==> src/rtl/pwm_pkg.sv <==
// Shared types and defaults for the PWM capture block and its generator counterpart.
package pwm_pkg;

   typedef enum logic [1:0] {
      ST_IDLE,
      ST_HIGH,
      ST_LOW
   } state_e;

   localparam int unsigned CNT_W_DEF   = 9;
   localparam int unsigned TIMEOUT_DEF = 511;
   localparam int unsigned GEN_PERIOD  = 256;

endpackage

==> src/rtl/pwm_duty_capture_if.sv <==
// PWM input and measurement results; master drives pwm_in, slave is the capture block.
interface pwm_duty_capture_if #(
   parameter int unsigned CNT_W = pwm_pkg::CNT_W_DEF
);
   logic             pwm_in;
   logic [CNT_W-1:0] duty_cnt;
   logic [CNT_W-1:0] period_cnt;
   logic             valid;
   logic             stuck_low;
   logic             stuck_high;

   modport master (
      output pwm_in,
      input  duty_cnt, period_cnt, valid, stuck_low, stuck_high
   );

   modport slave (
      input  pwm_in,
      output duty_cnt, period_cnt, valid, stuck_low, stuck_high
   );
endinterface

==> src/rtl/pwm_in_sync.sv <==
// Multi-flop synchronizer for the asynchronous PWM input followed by a rise/fall detector.
module pwm_in_sync #(
   parameter int unsigned SYNC_STAGES = 2  // at least 2
) (
   input  logic clk,
   input  logic reset,
   input  logic pwm_i,
   output logic lvl_o,
   output logic rise_o,
   output logic fall_o
);
   logic [SYNC_STAGES-1:0] sync_q;
   logic                   prev_q;

   // NOTE: sequential state uses non-blocking assignments so every flop samples pre-edge values.
   always_ff @(posedge clk) begin
      if (reset) begin
         sync_q <= '0;
         prev_q <= 1'b0;
      end else begin
         sync_q <= {sync_q[SYNC_STAGES-2:0], pwm_i};
         prev_q <= sync_q[SYNC_STAGES-1];
      end
   end

   assign lvl_o  = sync_q[SYNC_STAGES-1];
   assign rise_o =  lvl_o & ~prev_q;
   assign fall_o = ~lvl_o &  prev_q;
endmodule

==> src/rtl/pwm_duty_capture.sv <==
// Measures high time and period of each complete PWM cycle and flags stuck-low/high inputs.
module pwm_duty_capture
   import pwm_pkg::*;
#(
   parameter int unsigned CNT_W       = CNT_W_DEF,
   parameter int unsigned SYNC_STAGES = 2,
   parameter int unsigned TIMEOUT     = TIMEOUT_DEF
) (
   input  logic                clk,
   input  logic                reset,
   pwm_duty_capture_if.slave   bus
);
   localparam logic [CNT_W-1:0] CNT_MAX     = '1;
   localparam logic [CNT_W-1:0] CNT_ONE     = CNT_W'(1);
   localparam logic [CNT_W-1:0] TIMEOUT_C   = CNT_W'(TIMEOUT);
   localparam logic [CNT_W-1:0] TIMEOUT_PRE = CNT_W'(TIMEOUT - 1);

   logic lvl, rise, fall;

   pwm_in_sync #(.SYNC_STAGES(SYNC_STAGES)) u_sync (
      .clk    (clk),
      .reset  (reset),
      .pwm_i  (bus.pwm_in),
      .lvl_o  (lvl),
      .rise_o (rise),
      .fall_o (fall)
   );

   state_e           state_q, state_d;
   logic [CNT_W-1:0] hi_q, hi_d;
   logic [CNT_W-1:0] lo_q, lo_d;
   logic [CNT_W-1:0] idle_q, idle_d;
   logic [CNT_W-1:0] duty_q, duty_d;
   logic [CNT_W-1:0] period_q, period_d;
   logic             valid_q, valid_d;
   logic             stuck_low_q, stuck_low_d;
   logic             stuck_high_q, stuck_high_d;

   logic             any_edge;
   logic             timeout_hit;
   logic [CNT_W:0]   sum_w;

   assign any_edge    = rise | fall;
   // The flags fire on the single cycle where idle_cnt steps onto TIMEOUT.
   assign timeout_hit = ~any_edge & (idle_q == TIMEOUT_PRE);
   assign sum_w       = {1'b0, hi_q} + {1'b0, lo_q};

   // NOTE: every combinational output gets a default first, so no path can infer a latch.
   always_comb begin
      state_d      = state_q;
      hi_d         = hi_q;
      lo_d         = lo_q;
      idle_d       = idle_q;
      duty_d       = duty_q;
      period_d     = period_q;
      valid_d      = 1'b0;
      stuck_low_d  = stuck_low_q;
      stuck_high_d = stuck_high_q;

      if (any_edge) begin
         idle_d       = '0;
         stuck_low_d  = 1'b0;
         stuck_high_d = 1'b0;
      end else if (idle_q != TIMEOUT_C) begin
         idle_d = idle_q + CNT_ONE;
      end

      unique case (state_q)
         ST_IDLE: begin
            if (rise) begin
               state_d = ST_HIGH;
               hi_d    = CNT_ONE;
            end
         end
         ST_HIGH: begin
            if (fall) begin
               state_d = ST_LOW;
               lo_d    = CNT_ONE;
            end else if (hi_q != CNT_MAX) begin
               hi_d = hi_q + CNT_ONE;
            end
         end
         ST_LOW: begin
            if (rise) begin
               duty_d   = hi_q;
               period_d = sum_w[CNT_W] ? CNT_MAX : sum_w[CNT_W-1:0];
               valid_d  = 1'b1;
               hi_d     = CNT_ONE;
               state_d  = ST_HIGH;
            end else if (lo_q != CNT_MAX) begin
               lo_d = lo_q + CNT_ONE;
            end
         end
         default: state_d = ST_IDLE;
      endcase

      if (timeout_hit) begin
         state_d      = ST_IDLE;
         stuck_low_d  = ~lvl;
         stuck_high_d =  lvl;
      end
   end

   always_ff @(posedge clk) begin
      if (reset) begin
         state_q      <= ST_IDLE;
         hi_q         <= '0;
         lo_q         <= '0;
         idle_q       <= '0;
         duty_q       <= '0;
         period_q     <= '0;
         valid_q      <= 1'b0;
         stuck_low_q  <= 1'b0;
         stuck_high_q <= 1'b0;
      end else begin
         state_q      <= state_d;
         hi_q         <= hi_d;
         lo_q         <= lo_d;
         idle_q       <= idle_d;
         duty_q       <= duty_d;
         period_q     <= period_d;
         valid_q      <= valid_d;
         stuck_low_q  <= stuck_low_d;
         stuck_high_q <= stuck_high_d;
      end
   end

   assign bus.duty_cnt   = duty_q;
   assign bus.period_cnt = period_q;
   assign bus.valid      = valid_q;
   assign bus.stuck_low  = stuck_low_q;
   assign bus.stuck_high = stuck_high_q;
endmodule
==> src/flat_wrapper.sv <==
// flat-port wrapper written by rule: the top's interface ports become plain ports
module pwm_duty_capture_flat import pwm_pkg::*;
#(
   parameter int unsigned CNT_W       = CNT_W_DEF,
   parameter int unsigned SYNC_STAGES = 2,
   parameter int unsigned TIMEOUT     = TIMEOUT_DEF
)
  (clk, reset, bus_pwm_in, bus_duty_cnt, bus_period_cnt, bus_valid, bus_stuck_low, bus_stuck_high);
  pwm_duty_capture_if #(.CNT_W(CNT_W)) bus_i ();
  input  logic clk;
  input  logic reset;
  input wire logic [$bits(bus_i.pwm_in)-1:0] bus_pwm_in;
  output wire logic [$bits(bus_i.duty_cnt)-1:0] bus_duty_cnt;
  output wire logic [$bits(bus_i.period_cnt)-1:0] bus_period_cnt;
  output wire logic [$bits(bus_i.valid)-1:0] bus_valid;
  output wire logic [$bits(bus_i.stuck_low)-1:0] bus_stuck_low;
  output wire logic [$bits(bus_i.stuck_high)-1:0] bus_stuck_high;
  assign bus_i.pwm_in = bus_pwm_in;
  assign bus_duty_cnt = bus_i.duty_cnt;
  assign bus_period_cnt = bus_i.period_cnt;
  assign bus_valid = bus_i.valid;
  assign bus_stuck_low = bus_i.stuck_low;
  assign bus_stuck_high = bus_i.stuck_high;
  pwm_duty_capture #(.CNT_W(CNT_W), .SYNC_STAGES(SYNC_STAGES), .TIMEOUT(TIMEOUT)) u_core (.clk(clk), .reset(reset), .bus(bus_i));
endmodule
==> config.mk <==
export PLATFORM = asap7
export DESIGN_NAME = pwm_duty_capture_flat
export DESIGN_NICKNAME = d
export VERILOG_FILES = /design/src/rtl/pwm_pkg.sv /design/src/rtl/pwm_duty_capture_if.sv /design/src/rtl/pwm_in_sync.sv /design/src/rtl/pwm_duty_capture.sv /design/src/flat_wrapper.sv
export SDC_FILE = /design/constraint.sdc
export NUM_CORES = 1
export LEC_CHECK = 0
export BUFFER_PORTS_ARGS = -buffer_cell BUFx2_ASAP7_75t_R
export CAP_MARGIN = 20
export CORE_UTILIZATION = 47
export CORNER = TC
export CTS_BUF_LIST = BUFx16f_ASAP7_75t_R
export DETAILED_ROUTE_END_ITERATION = 8
export PLACE_DENSITY_LB_ADDON = 0.2
export SLEW_MARGIN = 10
export SYNTH_ARGS = -nofsm -noshare
export SYNTH_HDL_FRONTEND = slang
export SYNTH_SLANG_ARGS = --single-unit
==> constraint.sdc <==
# times in ps, capacitances in fF
create_clock -name clk -period 775 [get_ports clk]
set_input_delay 77.5 -clock clk [delete_from_list [all_inputs] [get_ports clk]]
set_output_delay 77.5 -clock clk [all_outputs]
set_load 0.5 [all_outputs]
* After elaboration in Yosys (flattened, before gate mapping) *
Cells that the tools add are included.

operators by class
  $add $sub $neg = 4
  equal/unequal tests = 12
  multiplexer cells = 16
  bitwise logic cells = 8
  reduce and logical (&&, ||, !) cells = 12

operators by type and width
  kind                                            count
  2-to-1 mux 9 bit                                7
  case mux 9 bit (2 select lines)                 2
  adder 9 x 1 -> 9 bit (second input constant)    3
  != test 9 bit (second input constant)           3
  adder 9 x 9 -> 10 bit                           1
  == test 9 bit (second input constant)           1
  != test 2 x 1 -> 1 bit (second input constant)  4
  AND reduction 4 bit                             2
  OR reduction 2 bit                              4
  nonzero test 2 bit                              3
  2-to-1 mux 1 bit                                4
  2-to-1 mux 2 bit                                2
  != test 2 bit (second input constant)           2
  NOT 1 bit                                       4
  case mux 2 bit (2 select lines)                 1
  AND reduction 2 bit                             2
  bitwise AND 1 bit                               3
  == test 2 x 1 -> 1 bit (second input constant)  1
  == test 2 bit (second input constant)           1
  zero test 2 bit                                 1
  OR 1 bit                                        1

word-level totals
  register bits after elaboration = 53
  input port bits = 3
  output and inout bits = 21
  word-level logic and storage cells = 63

* Longest topological paths before layout *
Gate-level depths: netlist of run 1.

  depth after elaboration = 6
  gate-level depth with buffers = 7
  mapped depth without buffers = 6

* Modules after synthesis *
Synthesis of run 1 repeated with hierarchy kept, for this count alone.

second synthesis, totals
  cell total of the unflattened synthesis = 335
  area total of the unflattened synthesis = 43.317 µm²

modules (own cells, without submodules)
  module            times used  cells each  area an instance (µm²)  sequential area each (µm²)
  pwm_duty_capture  1           325         41.815                  14.580
  pwm_in_sync       1           10          1.502                   0.875

* Worst setup path after synthesis of run 1 *
No wires, ideal clock.

  path kind = register -> register
  start point = register u_core.lo_q[1]
  end point = register u_core.lo_q[4]
  setup time = 17.8 ps
  data arrival time = 255.6 ps
  data required time = 757.2 ps
  setup slack = 501.6 ps
  cell stages (with the launch flop) = 8
  buffers on the path = 2
  clock period less this slack = 273.4 ps
  path through = DFFHQNx1 > BUFx3 > OR3x2 > NOR3x2 > AO221x2 > BUFx6f > OA21x2 > OA21x2

on the way
  cells in the longest elaborated chain, start to end = 4
  elaborated cells on any way between the ends = 7
  those cells by class = add/sub (1); eq/ne (2); mux (3); reduce/logical (1)

RTL lines
  what                             line                     text
  start, declared                  pwm_duty_capture.sv:31   logic [CNT_W-1:0] lo_q, lo_d;
  start signal, assigned           pwm_duty_capture.sv:118  lo_q <= lo_d;
  adder 9 x 1 -> 9 bit             pwm_duty_capture.sv:91   lo_d = lo_q + CNT_ONE;
  2-to-1 mux 9 bit                 pwm_duty_capture.sv:90   end else if (lo_q != CNT_MAX) begin
  2-to-1 mux 9 bit                 pwm_duty_capture.sv:84   if (rise) begin
  case mux 9 bit (2 select lines)  pwm_duty_capture.sv:68   unique case (state_q)

Several ways; a longest one is shown, not always the timed one. The select of a mux whose other input is x is not followed.
A chain may end at the register's enable or synchronous reset.

* Worst setup path in the final report of run 1 *
  start point = register u_core.u_sync.sync_q[1]
  end point = register u_core.lo_q[4]

on the way
  cells in the longest elaborated chain, start to end = 4
  elaborated cells on any way between the ends = 6
  those cells by class = eq/ne (2); bitwise (3); reduce/logical (1)

RTL lines
  what                                      line               text
  start, declared                           pwm_in_sync.sv:12  logic [SYNC_STAGES-1:0] sync_q;
  start signal, assigned                    pwm_in_sync.sv:21  sync_q <= {sync_q[SYNC_STAGES-2:0], pwm_i};
  NOT 1 bit                                 pwm_in_sync.sv:28  assign fall_o = ~lvl_o & prev_q;
  bitwise AND 1 bit                         pwm_in_sync.sv:28
  != test 2 x 1 -> 1 bit (no source line)   --
  AND reduction 4 bit (no source line) (*)  --

Mark *: on every way between the ends. The rest lies on a longest branch, timed or not.

==> impl_results.md, run 1 <==
* Leak Pwr at 47.1 nW
* Clk root buf: BUFx16f
* Worst-skew pair later-pin latency at 42 ps
* Min Hold Slack at 47.9 ps
* M3 routed WL at 352 um
* WL M4 at 47 um
* Max FO, Critical Path at 29
* Most numerous cell on the critical path: OA21x2
* Mapped Avg Cell Area at 0.131 sq um
* CTS Buf Count at 5
* Clk_skew at 3.22 ps
* Top FF cell, synth: DFFHQNx1
* GR Overflow Total at 0
* Area delta synth->final at 7.31%
* CTS max path bufs at 2
* CP required at 804 ps
* Max-cap violations at 0
* Core Area at 95.5 sq um
* First-pass detailed-route iteration total at 3
* Hold buffers post-CTS at 0
* Setup Crit Path Kind: reg -> reg
* Largest delay contributor family on the critical path: compound AO/OA/AOI/OAI gates
* Min-delay worst type: reg -> reg
* # setup viols final at 0
* Fin crit share at 49.9%
* Antenna viol nets, final at 0
* Worst R2R Path Depth at 5
* Mapped Cells at 348
* Seq/Total Area, Yosys at 33.8%
* Total track usage at 6.67%
* Power Total at 0.000185 W
* Die Y at 11.9 um
* FMAX at 2.58 GHz
* Initial Util at 47.8%
* Power Density at 3770 mW/mm^2
* CP max-delay cell: AND4x1
* Slowest cell delay on critical path at 125 ps
* Worst-Margin Slew at 230 ps
* CTS tree: built
* Mapped Area at 45.7 sq um
* Die W at 11.9 um
* Ratio of cells with drive above 1 in the final layout at 36.1%
* IO Pins at 24
* Worst-path cell chain: INVx2 > AND4x1 > AO221x2 > OA21x2 > OA21x2
* Largest net degree at the start of global routing at 30
* #FFs+latches synth at 53
* Worst-path clk slew at 13 ps
* Post-CTS setup buffer count at 0
* Drt wl/cell at 1.73 um
* Endpoint type of the worst setup path: flop
* Stages on worst setup path at 5
* Pins Over Slew Limit at 0
* Final instance area at 49.0 sq um
* Setup TNS at 0 ps
* Hold Vio Cnt, Final at 0
* Synth cell types at 45
* Htree depth at 2
* Hold Path Depth at 1
* First-pass GRT wire length at 1.21 mm
* RSZ-0062 raised after global routing: no
* Drt first-iter violations at 112
* Final min period at 387 ps
* GP Congestion at 0.534
* Aggregate routed wire length at 729 um
* Vias at 2884
* Max IR drop VDD at 1700 uV
* Placed instance area at 46.8 sq um
* Fin nets at 352
* Die Area at 141 sq um
* Post-cts gate resize count at 0
* Ys Warns at 1
* CP Buf/Inv Count at 1
* # diodes at 0
* Vias in the first global route at 2651
* Startpoint class of the critical path: flop
* WL M2 at 312 um
* CTS sink count at 53
* Post-route DRC violation count at 0
* Critical Path AT at 416 ps
* # port buffers at 23
* Status: finished clean
* DP Wirelength at 518 um
* Worst slew margin at 28.0%
* DR vias/cell at 6.85
* Async SR Flop Fraction at 0%
* Syn nets at 352
* Row count at 36
==> cell families (layout without fill, tap and decap cells) <==
family / after synthesis / in the layout / synth area share, %
XOR/XNOR: 18 / 18 / 6.32
AND/OR/NAND/NOR: 102 / 102 / 22.0
adder cells (fa/ha/maj): 7 / 7 / 2.17
buffers and inverters: 80 / 81 / 10.8
flip-flops: 53 / 53 / 33.8
AO/OA/AOI/OAI: 88 / 88 / 24.9
==> placed cells by master, fill, tap and decap left out, types with 4 or more instances in the layout <==
cell and instances:
BUFx16f 7, OA21x2 20, DFFHQNx1 53, NAND2x1 18
NOR3x1 4, INVx1 50, AND3x1 8, AND2x2 13
OR4x1 9, XNOR2x2 13, OA211x2 13, OR3x1 12
AOI21x1 10, OAI21x1 11, AND4x1 5, BUFx2 23
MAJx2 6, NOR2x1 12, OR5x1 4, XOR2x2 5
AOI211x1 5, AOI221x1 5, OR2x2 8, AO21x1 4
==> power breakdown <==
| group | internal (W) | switching (W) |
|---|---|---|
| Combinational | 0.00000202 | 0.00000380 |
| Sequential | 0.0000827 | 0.00000179 |
| Clock | 0.0000624 | 0.0000320 |
| Total | 0.000147 | 0.0000376 |
==> sequential cells by signal, summed over array words and instances (netlist names) <==
register               cells
u_core.state_q             2
u_core.u_sync.sync_q       2
u_core.u_sync.prev_q       1
u_core.hi_q                9
u_core.bus.stuck_high      1
u_core.idle_q              9
u_core.bus.stuck_low       1
u_core.bus.period_cnt      9
u_core.lo_q                9
u_core.bus.valid           1
u_core.bus.duty_cnt        9
==> synthesized netlist by cell type (all sizes together) (2+ instances only) <==
| cell | count | area share [%] |
|---|---|---|
| AOI21 | 10 | 2.6 |
| OR5 | 4 | 1.0 |
| OA211 | 13 | 3.3 |
| AND3 | 8 | 1.5 |
| AO211 | 2 | 1.0 |
| AND2 | 14 | 2.8 |
| NAND2 | 19 | 3.8 |
| OAI21 | 11 | 2.8 |
| AOI211 | 5 | 1.9 |
| AO32 | 2 | 0.51 |
| OA21 | 20 | 4.5 |
| OR3 | 13 | 2.5 |
| NOR3 | 5 | 2.0 |
| NOR2 | 12 | 2.3 |
| INV | 50 | 4.8 |
| OA22 | 2 | 0.64 |
| XNOR2 | 13 | 4.6 |
| MAJ | 6 | 1.7 |
| AND5 | 3 | 0.77 |
| BUF | 30 | 6.0 |
| AO221 | 3 | 0.99 |
| AND4 | 5 | 1.1 |
| OR2 | 8 | 1.5 |
| OA31 | 3 | 1.4 |
| OR4 | 10 | 2.3 |
| OAI22 | 3 | 0.96 |
| AO21 | 7 | 1.4 |
| DFFHQN | 53 | 34 |
| AOI221 | 5 | 2.2 |
| XOR2 | 5 | 1.8 |
==> final cells by class <==
cell class                 instances  area, sq um
inverter                          50         2.20
clock buffer                       7         2.25
multi-input combinational        215         25.3
tap                               72         2.10
fill                             505         46.5
timing repair buffer              23         1.68
clock inverter                     1       0.0437
sequential                        53         15.5
==> worst paths after layout <==
path | end | slack (ps) | startpoint
max reg2reg | u_core.lo_q[4]$_SDFFE_PP0P_ | 388 | u_core.u_sync.sync_q[1]$_SDFF_PP0_
min | u_core.u_sync.sync_q[1]$_SDFF_PP0_ | 48 | u_core.u_sync.sync_q[0]$_SDFF_PP0_
max | u_core.lo_q[4]$_SDFFE_PP0P_ | 388 | u_core.u_sync.sync_q[1]$_SDFF_PP0_
min reg2reg | u_core.u_sync.sync_q[1]$_SDFF_PP0_ | 48 | u_core.u_sync.sync_q[0]$_SDFF_PP0_
==> through the flow <==
| stage | util [%] | setup WS (ps) | std cells |
|---|---|---|---|
| 6_report | 51.3 | 388 | 421 |
| 2_1_floorplan | - | 502 | 348 |
| 5_1_grt | 51.3 | 375 | 421 |
| 3_5_place_dp | 48.9 | 387 | 413 |
| 4_1_cts | 51.3 | 390 | 421 |
| 3_3_place_gp | 48.9 | 389 | 413 |
==> layer usage <==
metal  vias up  track usage [%]  share of wire (%)
M7           -                0                  0
M6           0                0                  0
M5           0             1.87                2.2
M4          16             2.09                6.4
M3          95             13.0                 48
M2        1591             15.7                 43
M1        1182                -                  -
(Power assumes the default switching activity.)
==> run 2, diff against run 1 <==
clock period = 400 ps   (was 775 ps; I/O delays follow)
==> run 2 against run 1 <==
  * Flip-flop and latch count unchanged
  * Utilization up 0.061 points
  * Global-route usage down 0.22 points
  * Cell count up 1.4%
  * Clock skew up 0.29 ps
  * Critical path type unchanged
  * Power up 77%
  * Largest power group is now registers
  * Routed wire length down 0.82%
  * Critical endpoint is now u_core.lo_q[2]$_SDFFE_PP0P_
  * Worst setup slack worse by 290 ps
  * Critical path depth unchanged
==> impl_results.md, run 2 (same netlist as run 1, synthesis figures left out) <==
* Psw at 0.0000727 W
* Leak Pwr at 47.3 nW
* CP max-delay cell: DFFHQNx1
* Fin crit share at 75.5%
* Post-CTS setup buffer count at 0
* Vias at 2853
* CP required at 427 ps
* Endpoint type of the worst setup path: flop
* WL M2 at 324 um
* Initial Util at 47.8%
* Max-cap violations at 0
* Clk_skew at 3.51 ps
* Finished Core Util at 51.4%
* Reg-to-reg endpoint: u_core.lo_q[2]$_SDFFE_PP0P_
* Max FO, Critical Path at 13
* Area delta synth->final at 7.43%
* DR vias/cell at 6.68
* DP Worst Slack at 96.9 ps
* Fillers at 498
* Largest delay contributor family on the critical path: simple AND/OR/NAND/NOR gates
* Final min period at 302 ps
* First-pass GRT wire length at 1.18 mm
* Die Y at 11.9 um
* Vias in the first global route at 2602
* Slowest cell delay on critical path at 92 ps
* Pins Over Slew Limit at 0
* Gate power share at 3.6%
* GR Overflow Total at 0
* Min-delay worst type: in -> reg
* HP Start: bus_pwm_in
* Die Area at 141 sq um
* Reg power frac at 50.1%
* Die W at 11.9 um
* CTS Buf Count at 5
* Post-route DRC violation count at 0
* Status: finished clean
* Worst-path cell chain: OR2x2 > NOR3x2 > AO221x2 > OR5x1 > AOI21x1
* FMAX at 3.31 GHz
* Hold Vio Cnt, Final at 0
* Most common cell after layout, fill and taps aside: DFFHQNx1
* # setup viols final at 0
* Total track usage at 6.45%
* Most frequent cells in the layout: 53 x DFFHQNx1, 50 x INVx1, 23 x BUFx2
* Fin nets at 358
* Drt wl/cell at 1.69 um
* CP Buf/Inv Count at 0
* Worst-path clk slew at 14 ps
* Stages on worst setup path at 5
* Final instance area at 49.1 sq um
* Startpoint class of the critical path: flop
* WL M4 at 43 um
* Setup crit end: u_core.lo_q[2]$_SDFFE_PP0P_
* Worst slew margin at 51.6%
* Crit. Startpoint: u_core.lo_q[6]$_SDFFE_PP0P_
* CTS tree: built
* Setup Crit Path Kind: reg -> reg
* CTS max path bufs at 2
* DP Wirelength at 528 um
* Placed instance area at 47.3 sq um
* Antenna viol nets, final at 0
* CTS sink count at 53
* First-pass detailed-route iteration total at 3
* Clk pwr share at 46.3%
* R2r setup slk at 98 ps
* Largest net degree at the start of global routing at 29
* Worst R2R Path Depth at 5
* Ratio of cells with drive above 1 in the final layout at 37.2%
* # port buffers at 23
* Setup TNS at 0 ps
* Top sig layer: M5
* Max IR drop VDD at 2170 uV
* Worst-Margin Slew at 155 ps
* Drt first-iter violations at 93
* M3 routed WL at 342 um
* IO Pins at 24
* Core Area at 95.5 sq um
* Worst R2R Start: u_core.lo_q[6]$_SDFFE_PP0P_
* Row count at 36
* Post-cts gate resize count at 0
* Critical Path AT at 329 ps
* Clk root buf: BUFx16f
* Aggregate routed wire length at 723 um
* Hold buffers post-CTS at 0
* Worst Slack Setup Final at 98.2 ps
* GP Congestion at 0.540
* Worst-skew pair later-pin latency at 42 ps
* Htree depth at 2
* # diodes at 0
* Internal power at 0.000254 W
* Power Density at 6650 mW/mm^2
* Power Total at 0.000327 W
* RSZ-0062 raised after global routing: no
* Switch share at 22.2%
-- run 2: changes by cell type in the layout (fill, tap and decap cells not counted), sizes merged --
cell,delta
BUF,+4
INV,+2
-- run 2: worst min-delay path by stage --
stage | end | slack [ps] | depth (start not counted)
6_report | u_core.u_sync.sync_q[0]$_SDFF_PP0_ | 17 | 2
5_1_grt | u_core.u_sync.sync_q[0]$_SDFF_PP0_ | 16 | 2
4_1_cts | u_core.u_sync.sync_q[0]$_SDFF_PP0_ | 18 | 2
3_5_place_dp | u_core.u_sync.sync_q[1]$_SDFF_PP0_ | 50 | 1
3_3_place_gp | u_core.u_sync.sync_q[1]$_SDFF_PP0_ | 50 | 1
2_1_floorplan | u_core.u_sync.sync_q[0]$_SDFF_PP0_ | 46 | 1
-- run 2: metrics by stage --
| step | cells | hold slack [ps] |
|---|---|---|
| global route | 427 | 15.5 |
| finish | 427 | 16.7 |
| CTS | 427 | 17.5 |
| floorplan | 348 | 46.0 |
| detailed placement | 419 | 49.7 |
| global placement | 419 | 50.2 |
-- run 2: metal layers --
| layer | global-route usage (%) | vias up |
|---|---|---|
| M6 | 0 | 0 |
| M2 | 15.2 | 1546 |
| M1 | - | 1195 |
| M7 | 0 | - |
| M5 | 1.39 | 0 |
| M3 | 12.9 | 97 |
| M4 | 1.89 | 15 |
-- run 2: area by class of cell --
cell class                 instances  area [sq um]  share of cell area [%]
timing repair buffer              29          2.20                    4.48
multi-input combinational        215          25.3                    51.6
tap                               72          2.10                    4.28
clock inverter                     3         0.219                   0.445
sequential                        53          15.5                    31.5
clock buffer                       5          1.60                    3.27
inverter                          50          2.20                    4.48
-- run 2: power groups by stage --
| stage | clock network, W | logic, W | registers (W) |
|---|---|---|---|
| CTS | 0.000153 | 0.0000119 | 0.000164 |
| detailed placement | 0 | 0.0000119 | 0.000168 |
| global placement | 0 | 0.0000118 | 0.000168 |
| floorplan | 0 | 0.0000141 | 0.000166 |
| finish | 0.000151 | 0.0000119 | 0.000164 |
| global route | 0.000159 | 0.0000125 | 0.000164 |
==> run 3, diff against run 2 <==
ABC_AREA = 1   (was not set)
clock period = 240 ps   (was 400 ps; I/O delays follow)
==> run 3 against run 2 <==
  * The flow now finishes with violations (setup timing)
  * Design area increased by 20%
  * Non-clock buffer count grew 83
  * Synthesized cell count grew 7.2%
  * Critical path depth grew 3
  * Clock skew decreased by 0.83 ps
  * Power is 83% higher
  * Routed wire length grew 4.6%
  * Combinational power rose to 6.2 times the previous value
  * Synthesized area fell by 1.1%
  * Largest cell class unchanged
  * Worst setup slack worse by 100 ps
==> impl_results.md, run 3 <==
* Critical Path AT at 273 ps
* Worst-path clk slew at 14 ps
* Area delta synth->final at 30.7%
* CTS max path bufs at 2
* Post-synthesis simple-gate area fraction at 27.1%
* Status: complete, but fails checks
* Count leader, synth: INVx1
* First-pass GRT wire length at 1.33 mm
* Worst slew margin at 80.8%
* Final instance area at 59.1 sq um
* Area occupied by registers at 15.5 sq um
* FMAX at 4.09 GHz
* DP Wirelength at 640 um
* Total track usage at 7.24%
* Worst-Margin Slew at 61.3 ps
* Hold buffers post-CTS at 0
* Mapped Area at 45.2 sq um
* CP required at 268 ps
* # setup viols final at 20
* Max IR drop VDD at 4560 uV
* CTS tree: built
* First-pass detailed-route iteration total at 3
* Synth cell types at 29
* Ys Warns at 1
* Mapped Cells at 373
* Setup Crit Path Kind: reg -> reg
* Max FO, Critical Path at 4
* Fillers at 531
* # port buffers at 23
* WL M2 at 300 um
* # diodes at 0
* Power Density at 10100 mW/mm^2
* Final min period at 245 ps
* IO Pins at 24
* CTS Buf Count at 5
* Htree depth at 2
* Pins Over Slew Limit at 0
* Clk_skew at 2.68 ps
* Die Area at 139 sq um
* Violated checks: setup timing
* GR Overflow Total at 0
* Antenna viol nets, final at 0
* Top FF cell, synth: DFFHQNx1
* Largest net degree at the start of global routing at 18
* Vias at 3173
* RSZ-0062 raised after global routing: yes
* Row count at 36
* Async SR Flop Fraction at 0%
* Worst-skew pair later-pin latency at 41 ps
* Drt wl/cell at 1.36 um
* Mapped Avg Cell Area at 0.121 sq um
* Adder-cell share of the synthesized area at 0.451%
* Seq/Total Area, Yosys at 34.2%
* Endpoint type of the worst setup path: flop
* Vias in the first global route at 3122
* Die Y at 11.8 um
* Min-delay worst type: in -> reg
* Most common cell after layout, fill and taps aside: BUFx3
* Aggregate routed wire length at 756 um
* Area leader, netlist: DFFHQNx1
* XOR/XNOR Fraction of Synth Area at 5.32%
* WL M4 at 37 um
* Initial Util at 47.6%
* Synth cell count leaders: 57 x INVx1, 53 x DFFHQNx1, 41 x NOR2x1, 38 x AOI21x1, 31 x NAND2x1
* Syn nets at 377
* Drt first-iter violations at 56
* Max-cap violations at 0
* Placed instance area at 56.1 sq um
* Worst Slack Setup Final at -4.69 ps
* Post-route DRC violation count at 0
* Startpoint class of the critical path: flop
* Fin nets at 488
* Core Area at 95.0 sq um
* Hold Vio Cnt, Final at 0
* DR vias/cell at 5.70
* Top-area cell type share of the netlist area at 34.2%
* Ratio of cells with drive above 1 in the final layout at 43.5%
* Fin crit share at 102%
* Multi-input logic area at 26.3 sq um
* GP Congestion at 0.575
* M3 routed WL at 405 um
* DP Worst Slack at -16.1 ps
* CTS sink count at 53
* Most frequent cells in the layout: 80 x BUFx3, 56 x INVx1, 48 x DFFHQNx1
* Complex-gate fraction of the synthesized area at 24.0%
* Leak Pwr at 65.9 nW
* #FFs+latches synth at 53
* Die W at 11.8 um
* Clk root buf: BUFx16f
* Main combinational cell family by area after synthesis: simple AND/OR/NAND/NOR gates
* Largest cells by area after synthesis: DFFHQNx1 34%, AOI21x1 9.8%, NOR2x1 7.9%
run 3: cell types whose count changed in the layout (fill, tap and decap cells not counted), moves of 8 or more:
cell,before,now
OA211x2,13,0
NOR2x2,0,9
AOI21x1,10,38
BUFx3,6,80
NAND2x1,18,28
NOR2x1,12,39
AO21x1,4,19
OR2x2,8,0
INVx2,1,9
run 3: area by class of cell:
class                   count  share of cell area, %
clock buffers               5                   2.71
clock inverters             3                  0.370
inverters                  70                   5.82
multi-input cells         242                   44.4
flip-flops and latches     53                   26.3
well taps                  72                   3.55
repair buffers            112                   16.8
run 3: critical path, cell delays in order, from the launching register on:
cell and delay (ps):
DFFHQNx2 71, NOR2x1 23, INVx1 16, FAx1 31
NAND2x1 16, AOI21x1 18, AOI21x1 15, OR3x1 31
AOI21x1 12
run 3: kinds of logic after synthesis:
| kind of cell | Yosys count |
|---|---|
| flip-flops | 53 |
| buffers and inverters | 78 |
| AND/OR/NAND/NOR | 126 |
| adder cells (fa/ha/maj) | 1 |
| XOR/XNOR | 15 |
| AO/OA/AOI/OAI | 100 |
run 3: path summary, 6_finish.rpt:
path                                                          from                                    end  slack (ps)  depth (start not counted)
worst max-delay path                   u_core.hi_q[0]$_SDFFE_PP0P_  u_core.bus.period_cnt[8]$_SDFFE_PP0P_          -5                          8
worst min-delay path                                    bus_pwm_in     u_core.u_sync.sync_q[0]$_SDFF_PP0_           2                          2
worst max register to register         u_core.hi_q[0]$_SDFFE_PP0P_  u_core.bus.period_cnt[8]$_SDFFE_PP0P_          -5                          8
worst min register to register  u_core.u_sync.sync_q[0]$_SDFF_PP0_     u_core.u_sync.sync_q[1]$_SDFF_PP0_          51                          1
run 3: power breakdown:
part / leakage (nW) / total [W] / internal, W / switching [W]
registers: 11.9 / 0.000275 / 0.000270 / 0.00000498
logic: 51.2 / 0.0000734 / 0.0000352 / 0.0000382
clock network: 2.79 / 0.000250 / 0.000149 / 0.000101
total: 65.9 / 0.000599 / 0.000455 / 0.000144
run 3: routing by layer:
layer  track usage [%]  share of wire (%)  vias up
M1                   -                  -     1396
M2                15.4                 40     1681
M3                16.2                 54       80
M4                1.69                4.9       16
M5                1.63                1.7        0
M6                   0                  0        0
M7                   0                  0        -
run 3: stage by stage:
step | std cells | hold slack (ps) | power, W | utilization, % | setup TNS [ps]
detailed placement | 540 | 48.5 | 0.000353 | 59.0 | -264
global route | 557 | 0.570 | 0.000613 | 62.2 | -289
finish | 557 | 2.46 | 0.000599 | 62.2 | -38.2
global placement | 540 | 48.2 | 0.000353 | 59.0 | -226
floorplan | 373 | 31.1 | 0.000329 | - | -348
CTS | 554 | 1.87 | 0.000600 | 61.7 | -41.8
run 3: timing repair:
item / CTS / global route
pin swaps: 24 / 19
setup buffers: 7 / 2
setup endpoints to repair: 26 / 35
cloned: 0 / 1
gates resized for setup: 5 / 5
